**config.mk**
```make
export PLATFORM = asap7
export DESIGN_NAME = traffic_phase_ctrl
export DESIGN_NICKNAME = d
export VERILOG_FILES = /design/src/rtl/traffic_pkg.sv /design/src/rtl/seg7_decoder.sv /design/src/rtl/traffic_phase_ctrl.sv
export SDC_FILE = /design/constraint.sdc
export NUM_CORES = 1
export LEC_CHECK = 0
export BUFFER_PORTS_ARGS = -buffer_cell BUFx2_ASAP7_75t_R
export CAP_MARGIN = 20
export CORE_MARGIN = 2
export CORE_UTILIZATION = 60
export CORNER = BC
export DETAILED_ROUTE_END_ITERATION = 16
export MAX_ROUTING_LAYER = M5
export PLACE_DENSITY = 0.84
export SYNTH_ARGS = -nofsm -noshare
export SYNTH_HDL_FRONTEND = slang
export SYNTH_SLANG_ARGS = --single-unit
```
**constraint.sdc**
```tcl
# times in ps, capacitances in fF
create_clock -name clk -period 373 [get_ports clk]
set_clock_uncertainty 15 [all_clocks]
set_input_delay 55.95 -clock clk [delete_from_list [all_inputs] [get_ports clk]]
set_output_delay 55.95 -clock clk [all_outputs]
set_load 5 [all_outputs]
```
**src/rtl/traffic_pkg.sv**
```systemverilog
// Shared types and constants for the N-phase traffic sequencer.
// Latency: n/a (declarations only).
// Backpressure: n/a.
package traffic_pkg;

  typedef enum logic [1:0] {
    ST_ALLRED = 2'd0,
    ST_GREEN  = 2'd1,
    ST_YELLOW = 2'd2,
    ST_FLASH  = 2'd3
  } state_t;

  // Width of the phase index; a single approach still needs one bit.
  function automatic int phase_w(input int n);
    return (n < 2) ? 1 : $clog2(n);
  endfunction

  localparam int DEF_NUM_PHASES  = 4;
  localparam int DEF_TIMER_WIDTH = 4;
  localparam int DEF_GREEN_TIME  = 12;
  localparam int DEF_YELLOW_TIME = 3;
  localparam int DEF_ALLRED_TIME = 1;
  localparam int DEF_MIN_GREEN   = 4;

  // Seven-segment patterns, active-low, bit order gfedcba. Index = digit.
  localparam logic [6:0] SEG_BLANK = 7'b1111111;
  localparam logic [9:0][6:0] SEG_DIGITS = {
    7'b0010000,  // 9
    7'b0000000,  // 8
    7'b1111000,  // 7
    7'b0000010,  // 6
    7'b0010010,  // 5
    7'b0011001,  // 4
    7'b0110000,  // 3
    7'b0100100,  // 2
    7'b1111001,  // 1
    7'b1000000   // 0
  };

endpackage

```
**src/rtl/seg7_decoder.sv**
```systemverilog
// BCD digit to active-low seven-segment pattern (gfedcba); codes >9 blank.
// Latency: combinational.
// Backpressure: none.
// Ports: bcd (in, 4) digit value; seg (out, 7) active-low segments.
module seg7_decoder
  import traffic_pkg::*;
(
  input  logic [3:0] bcd,
  output logic [6:0] seg
);

  always_comb begin
    seg = SEG_BLANK;
    if (bcd <= 4'd9) seg = SEG_DIGITS[bcd];
  end

endmodule

```
**src/rtl/traffic_phase_ctrl.sv**
```systemverilog
// N-phase traffic-light sequencer: green/yellow/all-red rotation with gap-out and flash mode.
// Latency: state and lamps update on the clk edge of a tick strobe; all outputs registered.
// Backpressure: none; tick=0 freezes all sequencing state.
// Ports: clk, rstn (async active-low), tick, demand[N], flash_req in;
//        green/yellow/red[N], phase_idx, remaining, flashing out.
// Optional: SEG_DISPLAY_EN adds seg[6:0] (active-low gfedcba) and an[1:0]
//           (active-low digit enables) showing remaining+1 in decimal.
module traffic_phase_ctrl
  import traffic_pkg::*;
#(
  parameter int NUM_PHASES  = DEF_NUM_PHASES,
  parameter int TIMER_WIDTH = DEF_TIMER_WIDTH,
  parameter int GREEN_TIME  = DEF_GREEN_TIME,
  parameter int YELLOW_TIME = DEF_YELLOW_TIME,
  parameter int ALLRED_TIME = DEF_ALLRED_TIME,
  parameter int MIN_GREEN   = DEF_MIN_GREEN
) (
  input  logic                            clk,
  input  logic                            rstn,
  input  logic                            tick,
  input  logic [NUM_PHASES-1:0]           demand,
  input  logic                            flash_req,
  output logic [NUM_PHASES-1:0]           green,
  output logic [NUM_PHASES-1:0]           yellow,
  output logic [NUM_PHASES-1:0]           red,
  output logic [phase_w(NUM_PHASES)-1:0]  phase_idx,
  output logic [TIMER_WIDTH-1:0]          remaining,
  output logic                            flashing
`ifdef SEG_DISPLAY_EN
  ,
  output logic [6:0]                      seg,
  output logic [1:0]                      an
`endif
);

  localparam int PW = phase_w(NUM_PHASES);
  localparam int TW = TIMER_WIDTH;

  localparam logic [TW-1:0] G_LOAD  = TW'(GREEN_TIME - 1);
  localparam logic [TW-1:0] Y_LOAD  = TW'(YELLOW_TIME - 1);
  localparam logic [TW-1:0] A_LOAD  = TW'(ALLRED_TIME - 1);
  // Once remaining drops to this value MIN_GREEN ticks of green have been served.
  localparam logic [TW-1:0] GAP_MAX = TW'(GREEN_TIME - MIN_GREEN);
  localparam logic [PW-1:0] LAST_PH = PW'(NUM_PHASES - 1);

  state_t                state_q, state_n;
  logic [PW-1:0]         phase_n;
  logic [TW-1:0]         rem_n;
  logic                  first_q, first_n;  // still in the very first all-red after reset
  logic                  fy_q, fy_n;        // flash-mode yellow level
  logic [NUM_PHASES-1:0] cur_oh, nxt_oh, others;
  logic                  gap_out;
  logic [NUM_PHASES-1:0] green_n, yellow_n, red_n;

  always_comb begin
    cur_oh  = NUM_PHASES'(1) << phase_idx;
    others  = demand & ~cur_oh;
    gap_out = (remaining <= GAP_MAX) && !demand[phase_idx] && (|others);

    state_n = state_q;
    phase_n = phase_idx;
    rem_n   = remaining;
    first_n = first_q;
    fy_n    = fy_q;

    if (tick) begin
      case (state_q)
        ST_ALLRED: begin
          if (remaining != '0) begin
            rem_n = remaining - TW'(1);
          end else begin
            first_n = 1'b0;
            if (flash_req) begin
              state_n = ST_FLASH;
              rem_n   = '0;
              fy_n    = 1'b1;
            end else begin
              state_n = ST_GREEN;
              rem_n   = G_LOAD;
              if (!first_q)
                phase_n = (phase_idx == LAST_PH) ? '0 : phase_idx + PW'(1);
            end
          end
        end
        ST_GREEN: begin
          // Expiry and gap-out on the same tick collapse into one move to yellow.
          if (remaining == '0 || gap_out) begin
            state_n = ST_YELLOW;
            rem_n   = Y_LOAD;
          end else begin
            rem_n = remaining - TW'(1);
          end
        end
        ST_YELLOW: begin
          if (remaining == '0) begin
            state_n = ST_ALLRED;
            rem_n   = A_LOAD;
          end else begin
            rem_n = remaining - TW'(1);
          end
        end
        ST_FLASH: begin
          // phase_idx is untouched, so resuming rotates on to the next approach.
          if (!flash_req) begin
            state_n = ST_ALLRED;
            rem_n   = A_LOAD;
          end else begin
            fy_n = ~fy_q;
          end
        end
        default: state_n = ST_ALLRED;
      endcase
    end

    // Lamps are registered from the next state so they line up with it.
    nxt_oh   = NUM_PHASES'(1) << phase_n;
    green_n  = '0;
    yellow_n = '0;
    red_n    = '1;
    case (state_n)
      ST_GREEN:  begin green_n  = nxt_oh; red_n = ~nxt_oh; end
      ST_YELLOW: begin yellow_n = nxt_oh; red_n = ~nxt_oh; end
      ST_FLASH:  begin yellow_n = {NUM_PHASES{fy_n}}; red_n = '0; end
      default:   ;
    endcase
  end

  always_ff @(posedge clk or negedge rstn) begin
    if (!rstn) begin
      state_q   <= ST_ALLRED;
      phase_idx <= '0;
      remaining <= A_LOAD;
      first_q   <= 1'b1;
      fy_q      <= 1'b0;
      green     <= '0;
      yellow    <= '0;
      red       <= '1;
      flashing  <= 1'b0;
    end else begin
      state_q   <= state_n;
      phase_idx <= phase_n;
      remaining <= rem_n;
      first_q   <= first_n;
      fy_q      <= fy_n;
      green     <= green_n;
      yellow    <= yellow_n;
      red       <= red_n;
      flashing  <= (state_n == ST_FLASH);
    end
  end

`ifdef SEG_DISPLAY_EN
  logic       an_sel_q;  // 1: tens digit currently driven
  logic [7:0] disp_val;
  logic [3:0] digit;
  logic [6:0] seg_dec;

  // Digit is chosen for the selection that will be live after the edge,
  // so seg and an always change together.
  always_comb begin
    disp_val = 8'(remaining) + 8'd1;
    digit    = an_sel_q ? 4'(disp_val % 8'd10) : 4'(disp_val / 8'd10);
  end

  seg7_decoder u_seg7_decoder (
    .bcd (digit),
    .seg (seg_dec)
  );

  always_ff @(posedge clk or negedge rstn) begin
    if (!rstn) begin
      an_sel_q <= 1'b0;
      an       <= 2'b11;
      seg      <= SEG_BLANK;
    end else begin
      an_sel_q <= ~an_sel_q;
      an       <= an_sel_q ? 2'b10 : 2'b01;
      seg      <= (state_n == ST_FLASH) ? SEG_BLANK : seg_dec;
    end
  end
`endif

endmodule

```
==> results of run 1 <==
-- layer usage --
layer  up-vias  GRT usage [%]  wire length, um
M1         549              -                -
M2         750           9.92              127
M3          99           9.76              192
M4          14           2.20               45
M5           0           1.10                9
M6           0              -                0
M7           -              -                0
-- power by group through the flow --
stage / Combinational (W) / Clock [W] / Sequential [W]
after floorplan: 0.000253 / 0 / 0.000148
after global placement: 0.000255 / 0 / 0.000168
after detailed placement: 0.000258 / 0 / 0.000169
after CTS: 0.000259 / 0.0000421 / 0.000166
after global routing: 0.000269 / 0.0000449 / 0.000169
final: 0.000257 / 0.0000417 / 0.000167
-- sequential cells by signal (all words and copies together), names as in the netlist --
name / cells
green: 4
state_q: 2
fy_q: 1
first_q: 1
remaining: 4
red: 4
flashing: 1
phase_idx: 2
yellow: 4
-- stage by stage --
step	power (W)	utilization [%]	setup slack [ps]	hold WS, ps
floorplan	0.000401	-	133	15.2
global placement	0.000423	75.3	130	23.1
detailed placement	0.000427	75.3	126	25.5
CTS	0.000467	76.3	126	13.5
global route	0.000483	76.3	118	12.6
finish	0.000466	76.3	123	12.9
-- cells in the mapped netlist (4+ instances only) --
cell type,n
NAND2x1_ASAP7_75t_R,9
OA21x2_ASAP7_75t_R,9
MAJx2_ASAP7_75t_R,5
INVx1_ASAP7_75t_R,28
AND2x2_ASAP7_75t_R,9
AOI21x1_ASAP7_75t_R,4
OA211x2_ASAP7_75t_R,5
DFFASRHQNx1_ASAP7_75t_R,23
AND3x1_ASAP7_75t_R,11
AO21x1_ASAP7_75t_R,7
-- worst min path at each step --
stage	to	slack (ps)
after global routing	yellow[0]$_DFF_PN0_	13
after floorplan	first_q$_DFFE_PN1P_	15
after detailed placement	first_q$_DFFE_PN1P_	26
final	green[0]$_DFF_PN0_	13
after global placement	first_q$_DFFE_PN1P_	23
after CTS	yellow[0]$_DFF_PN0_	14
-- logic make-up after synthesis --
family,Yosys count
AND/OR/NAND/NOR,47
AO/OA/AOI/OAI,31
other,1
buffers and inverters,38
XOR/XNOR,2
flip-flops,23
adder cells (fa/ha/maj),5
-- critical path: stages, from the launching register on --
cell and delay, ps:
DFFASRHQNx1_ASAP7_75t_R 66, AND4x1_ASAP7_75t_R 44, NAND2x1_ASAP7_75t_R 13, OA211x2_ASAP7_75t_R 29
OA21x2_ASAP7_75t_R 25, INVx8_ASAP7_75t_R 10, AND2x4_ASAP7_75t_R 16, OA21x2_ASAP7_75t_R 16
-- cell usage in the layout (no fill, tap or decap), types with 2 or more instances in the layout --
cell                     synthesis  routed
AND2x2_ASAP7_75t_R               9       9
AND3x1_ASAP7_75t_R              11      11
AND4x1_ASAP7_75t_R               2       2
AO21x1_ASAP7_75t_R               7       7
AOI21x1_ASAP7_75t_R              4       4
BUFx2_ASAP7_75t_R                1      30
DFFASRHQNx1_ASAP7_75t_R         23      23
INVx1_ASAP7_75t_R               28      28
MAJx2_ASAP7_75t_R                5       5
NAND2x1_ASAP7_75t_R              9       9
NOR2x1_ASAP7_75t_R               3       3
OA211x2_ASAP7_75t_R              5       5
OA21x2_ASAP7_75t_R               9       9
OAI21x1_ASAP7_75t_R              3       3
OR2x2_ASAP7_75t_R                2       2
OR4x1_ASAP7_75t_R                3       3
OR5x1_ASAP7_75t_R                3       3
TIEHIx1_ASAP7_75t_R              1      23
-- cell type report --
cell class	count	area, um2	area share, %
Sequential cell	23	8.72	37.0
Clock buffer	4	0.292	1.24
Timing Repair Buffer	26	1.90	8.04
Multi-Input combinational cell	85	9.00	38.2
Tap cell	40	1.17	4.95
Tie cell	23	1.01	4.27
Inverter	31	1.50	6.37
==> out/results.env, run 1 <==
P_COMB_SHARE_PCT=55.3
ANTENNADIODECOUNT=0
SEQ_POWER_SHARE_PCT=35.8
SYNTH-COMPOUND-AREA-SHARE_PCT=17.1
VDD_DROP_MAX_mV=11.8
SYNTHTOPCELLSBYAREA='DFFASRHQNx1_ASAP7_75t_R, INVx1_ASAP7_75t_R, AND3x1_ASAP7_75t_R'
SWITCHING_SHARE_PCT=46.5
CTS.REPORTEDPATHS.CLKPINSLEW_PS=28
REG2REG_FROM='remaining[3]$_DFFE_PN0P_'
SYNTH_CELLS=147
DRTITER0DRC=90
GRT_USAGE_PCT=6.17
WL_UM=374
ROWS=20
INSERTION_DELAY_PS=36
PLACE.PORT_BUFFERS=26
WORST_SETUP_PATH_END_KIND='flop'
POST_CTS.RESIZED_INSTANCES=0
CP-STARTPOINT='remaining[3]$_DFFE_PN0P_'
DIEHEIGHT_UM=9.78
PERIOD_NEEDED_PS=250
P_SW_W=0.000217
START_UTIL_PCT=64.8
YS.WARNINGS.COUNT=1
POWER_PER_CELL_AREA_nW_PER_UM2=19700
MAX_FREQ_MHz=4010
CTS_MADE_BUFFERS=3
POSTSYNTH.ASYNCRESETSHARE_PCT=100
SLEW-LIMIT-HEADROOM_PCT=75.7
MAXIMUM_COUNT_OF_CLOCK_BUFFERS_ALONG_A_SINGLE_PATH=2
YS_SEQ_AREA_SHARE_PCT=43.5
FINAL_ANTENNA_NET_COUNT=0
SYNTH_ADDER_AREA_SHARE_PCT=3.28
REGTOREGENDPOINT='yellow[3]$_DFF_PN0_'
NFILLCELLS=157
CTS-HOLD-FIX-BUFFERS=0
DPL.CELL_COUNT=228
DPL-INSTANCE-AREA_UM2=23.3
YOSYSUNIQUECELLTYPES=33
FF2FF_SETUP_SLACK_PS=123
DIE_AREA_UM2=95.6
MAXIMUM_NUMBER_OF_PINS_ON_ONE_NET_BEFORE_GLOBAL_ROUTE_REPAIR=24
MIN-DELAY-PATH-CLASS='input pin to async pin'
POST_DRT_VIA_CELL_RATIO=6.09
DIE_WD_UM=9.78
DRIVE_ABOVE_1_SHARE_PCT=35.4
DETAILROUTE.VIA_COUNT=1412
ROUTE.DETAILED.WL_PER_INST_UM=1.61
CRITICAL_PATH.MAX_FANOUT=10
POST_SYNTH_AND_OR_NAND_NOR_AREA_FRACTION_PCT=22.9
STDCELL_AREA_UM2=23.6
HPWLAFTERDP_UM=308
NETLIST.AREA_LEADER.SHARE_PCT=43.5
CRITICAL_PATH_CLASS='flop to flop'
ROUTABILITYCONGESTION=0.565
STATUS='finished clean'
NUMBER_OF_GLOBAL_ROUTE_VIAS_BEFORE_REPAIR=1298
RSZ0062_AT_GRT='no'
DRC_ERRORS=0
P_INT_W=0.000249
POST_CTS.REPAIR.SETUP_BUFFERS=0
CTS_ROOT_BUFFER='BUFx2_ASAP7_75t_R'
IO_PINS=27
FIRST_PASS_ITERS=2
MAX_CAP_VIOLATIONS=0
FINAL_CELL_COUNT_NO_FILL=232
SETUP.WORST_PATH.END='yellow[3]$_DFF_PN0_'
SYNTH_XOR_XNOR_AREA_SHARE_PCT=1.67
SYNTHFLOPTYPE='DFFASRHQNx1_ASAP7_75t_R'
FINAL.PERIOD_UTILIZATION_PCT=66.9
TIMING.FINAL.HOLD_VIOLATIONS=0
SYNTH.LARGEST_AREA_CELL='DFFASRHQNx1_ASAP7_75t_R'
POSTSYNTHAREAPERCELL_UM2=0.136
TIGHTESTPINTRANSITION_PS=77.6
LAYOUT.NETS=201
REG2REGPATHDEPTH=7
WORSTSETUPSTARTPOINTTYPE='flop'
GRT.OVERFLOW.TOTAL=0
SYN2LAYOUT_AREA_GROWTH_PCT=17.7
TOTALNEGATIVESETUPSLACK_PS=0
YS_SEQ_ELEMENTS=23
SYNTHESIS.AREA_UM2=20.0
CTS_TREE='done'
CORE-AREA_UM2=30.9
CLOCK_SINKS=23
CTS-HTREE-LEVELS=1
CLOCK_SHARE_OF_POWER_PCT=9.0
WORST_EP_REQUIRED_TIME_PS=381
GLOBAL_ROUTE_WIRE_LENGTH_BEFORE_REPAIR_UM=600
MAIN_COMBINATIONAL_CELL_FAMILY_BY_AREA_AFTER_SYNTHESIS='simple AND/OR/NAND/NOR gates'
DRV_SLEW=0
FINALSETUPVIOLATIONS=0
POWER.LEAKAGE_nW=12.2
CP_DATA_ARRIVAL_TIME_PS=258
Note: power is estimated with default switching activity, not from simulation.
==> run 2, diff against run 1 <==
--- a/config.mk
+++ b/config.mk
@@ -8,11 +8,11 @@
 export BUFFER_PORTS_ARGS = -buffer_cell BUFx2_ASAP7_75t_R
 export CAP_MARGIN = 20
 export CORE_MARGIN = 2
-export CORE_UTILIZATION = 60
+export CORE_UTILIZATION = 56
 export CORNER = BC
 export DETAILED_ROUTE_END_ITERATION = 16
 export MAX_ROUTING_LAYER = M5
-export PLACE_DENSITY = 0.84
+export PLACE_DENSITY = 0.79
 export SYNTH_ARGS = -nofsm -noshare
 export SYNTH_HDL_FRONTEND = slang
 export SYNTH_SLANG_ARGS = --single-unit
==> constraint.sdc (replaced) <==
# times in ps, capacitances in fF
create_clock -name clk -period 245 [get_ports clk]
set_clock_uncertainty 15 [all_clocks]
set_input_delay 36.75 -clock clk [delete_from_list [all_inputs] [get_ports clk]]
set_output_delay 36.75 -clock clk [all_outputs]
set_load 5 [all_outputs]
==> out/results.env, run 2 (same netlist as run 1, synthesis figures left out) <==
MIN-DELAY-PATH-CLASS='input pin to async pin'
CORE-AREA_UM2=33.4  # +8.0%
CTS.REPORTEDPATHS.CLKPINSLEW_PS=31  # +3 ps
SEQ_POWER_SHARE_PCT=30.8  # -5.0 points
GRT_USAGE_PCT=5.93  # -0.23 points
HPWLAFTERDP_UM=308  # about the same
DRC_ERRORS=0  # unchanged
TOTALNEGATIVESETUPSLACK_PS=0  # unchanged
P_COMB_SHARE_PCT=60.2  # +4.9 points
TOTAL_POWER_W=0.000746  # +60%
CTS-HOLD-FIX-BUFFERS=1  # +1
CTS_ROOT_BUFFER='BUFx2_ASAP7_75t_R'
TIGHTESTPINTRANSITION_PS=80.9  # +3.25 ps
CTS_TREE='done'
WORST_SETUP_PATH_END_KIND='flop'
CRITICAL_PATH.MAX_FANOUT=9  # -1
CP-STARTPOINT='state_q[1]$_DFF_PN0_'
CLOCK_SINKS=23  # unchanged
DIE_WD_UM=9.98  # +2.1%
MAX_CAP_VIOLATIONS=0  # unchanged
CLOCK_SHARE_OF_POWER_PCT=9.0  # about the same
DPL.CELL_COUNT=239  # +4.8%
NFILLCELLS=185  # +18%
STATUS='finished with violations'
REG2REGPATHDEPTH=7  # unchanged
DETAILROUTE.VIA_COUNT=1441  # +2.1%
POWER_PER_CELL_AREA_nW_PER_UM2=30400  # +54%
REGTOREGENDPOINT='yellow[1]$_DFF_PN0_'
DIEHEIGHT_UM=9.98  # +2.1%
INSERTION_DELAY_PS=37  # about the same
SETUP.WORST_PATH.END='yellow[1]$_DFF_PN0_'
REGISTER_AREA_UM2=8.72  # unchanged
LAYOUT_COMMON_CELLS='BUFx2_ASAP7_75t_R, INVx1_ASAP7_75t_R, DFFASRHQNx1_ASAP7_75t_R, TIEHIx1_ASAP7_75t_R, AND3x1_ASAP7_75t_R'
PLACE.PORT_BUFFERS=26  # unchanged
FINAL_ANTENNA_NET_COUNT=0  # unchanged
WORSTSETUPSTARTPOINTTYPE='flop'
P_INT_W=0.000402  # +62%
CP_DATA_ARRIVAL_TIME_PS=247  # -11 ps
FF2FF_SETUP_SLACK_PS=8  # -115 ps
SYN2LAYOUT_AREA_GROWTH_PCT=22.3
ANTENNADIODECOUNT=0  # unchanged
DRV_SLEW=0  # unchanged
IO_PINS=27  # unchanged
FINAL_CELL_COUNT_NO_FILL=244  # +5.2%
RSZ0062_AT_GRT='no'
MAXIMUM_COUNT_OF_CLOCK_BUFFERS_ALONG_A_SINGLE_PATH=2  # unchanged
PERIOD_NEEDED_PS=237  # -12.6 ps
GRT.OVERFLOW.TOTAL=0  # unchanged
LAYOUT.NETS=211  # +5.0%
WORST_HOLD_SLACK_PS=-0.0239  # -12.9 ps
POST_CTS.RESIZED_INSTANCES=0  # unchanged
FAILED_CHECKS='hold timing'
POST_DRT_VIA_CELL_RATIO=5.91  # -3.0%
DRTITER0DRC=15  # -83%
TIMING.FINAL.HOLD_VIOLATIONS=1  # +1
WORST_EP_REQUIRED_TIME_PS=255  # -126 ps
START_UTIL_PCT=60.0  # -4.8 points
MAX_FREQ_MHz=4220  # +5.3%
REG2REG_FROM='state_q[1]$_DFF_PN0_'
CTS-HTREE-LEVELS=1  # unchanged
WL_UM=372  # -0.53%
P_SW_W=0.000343  # +59%
CTS_MADE_BUFFERS=3  # unchanged
NUMBER_OF_GLOBAL_ROUTE_VIAS_BEFORE_REPAIR=1257  # -3.2%
ROUTABILITYCONGESTION=0.588  # +4.2%
FIRST_PASS_ITERS=3  # +1
CRITICAL_PATH_CLASS='flop to flop'
DIE_AREA_UM2=99.6  # +4.2%
SWITCHING_SHARE_PCT=46.1  # -0.45 points
POWER.LEAKAGE_nW=13.0  # +6.8%
ROUTE.DETAILED.WL_PER_INST_UM=1.52  # -5.4%
MAXIMUM_NUMBER_OF_PINS_ON_ONE_NET_BEFORE_GLOBAL_ROUTE_REPAIR=24  # unchanged
GLOBAL_ROUTE_WIRE_LENGTH_BEFORE_REPAIR_UM=598  # -0.33%
MULTI_INPUT_COMB_AREA_UM2=9.00  # unchanged
LAYOUT_COMMONEST_CELL='BUFx2_ASAP7_75t_R'
POSTLAYOUTCOREUTIL_PCT=73.4  # -2.8 points
POST_CTS.REPAIR.SETUP_BUFFERS=0  # unchanged
ROWS=21  # +5.0%
DRIVE_ABOVE_1_SHARE_PCT=38.6  # +3.2 points
SLEW-LIMIT-HEADROOM_PCT=74.7  # -1.0 points
FINALSETUPVIOLATIONS=0  # unchanged
FINAL.PERIOD_UTILIZATION_PCT=96.7  # +30 points
VDD_DROP_MAX_mV=18.3  # +55%
run 2: cell types whose count changed in the layout (fill, tap and decap cells not counted), sizes merged:
| cell | delta |
|---|---|
| INV | +1 |
| BUF | +9 |
run 2: final cells by class:
cell class / count / area share (%)
Inverter: 31 / 6.13
Sequential cell: 23 / 35.6
Tie cell: 23 / 4.10
Timing Repair Buffer: 36 / 11.2
Clock buffer: 3 / 0.892
Tap cell: 42 / 5.00
Multi-Input combinational cell: 85 / 36.7
Clock inverter: 1 / 0.357
run 2: worst max-delay path: stages (launching register included):
cell and delay [ps]:
DFFASRHQNx1_ASAP7_75t_R 64, OR2x2_ASAP7_75t_R 29, OA21x2_ASAP7_75t_R 24, OA211x2_ASAP7_75t_R 24, OA21x2_ASAP7_75t_R 25, INVx8_ASAP7_75t_R 10, AND2x4_ASAP7_75t_R 15, OA21x2_ASAP7_75t_R 16
run 2: worst min path at each step:
stage,end,slack (ps),cells past startpoint
final,remaining[2]$_DFFE_PN0P_,-0.02,2
after global routing,remaining[2]$_DFFE_PN0P_,0.3,2
after detailed placement,first_q$_DFFE_PN1P_,24,1
after global placement,first_q$_DFFE_PN1P_,23,1
after floorplan,first_q$_DFFE_PN1P_,-4,0
after CTS,remaining[2]$_DFFE_PN0P_,1,2
run 2: power groups by stage:
stage | Clock (W) | Combinational [W] | Sequential, W
floorplan | 0 | 0.000385 | 0.000225
global placement | 0 | 0.000444 | 0.000233
detailed placement | 0 | 0.000449 | 0.000234
CTS | 0.0000678 | 0.000450 | 0.000230
global route | 0.0000715 | 0.000467 | 0.000232
finish | 0.0000670 | 0.000449 | 0.000230
run 2: layer usage:
metal | GRT usage, % | routed length, um
M2 | 9.74 | 128
M6 | - | 0
M3 | 9.02 | 182
M5 | 1.45 | 14
M7 | - | 0
M4 | 2.00 | 46
run 2: per-stage QoR:
stage          setup slack [ps]  instance area [um2]
2_1_floorplan              6.48                 21.0
3_3_place_gp               18.0                 24.1
3_5_place_dp               14.7                 24.1
4_1_cts                    8.69                 24.5
5_1_grt                    2.66                 24.5
6_report                   8.01                 24.5
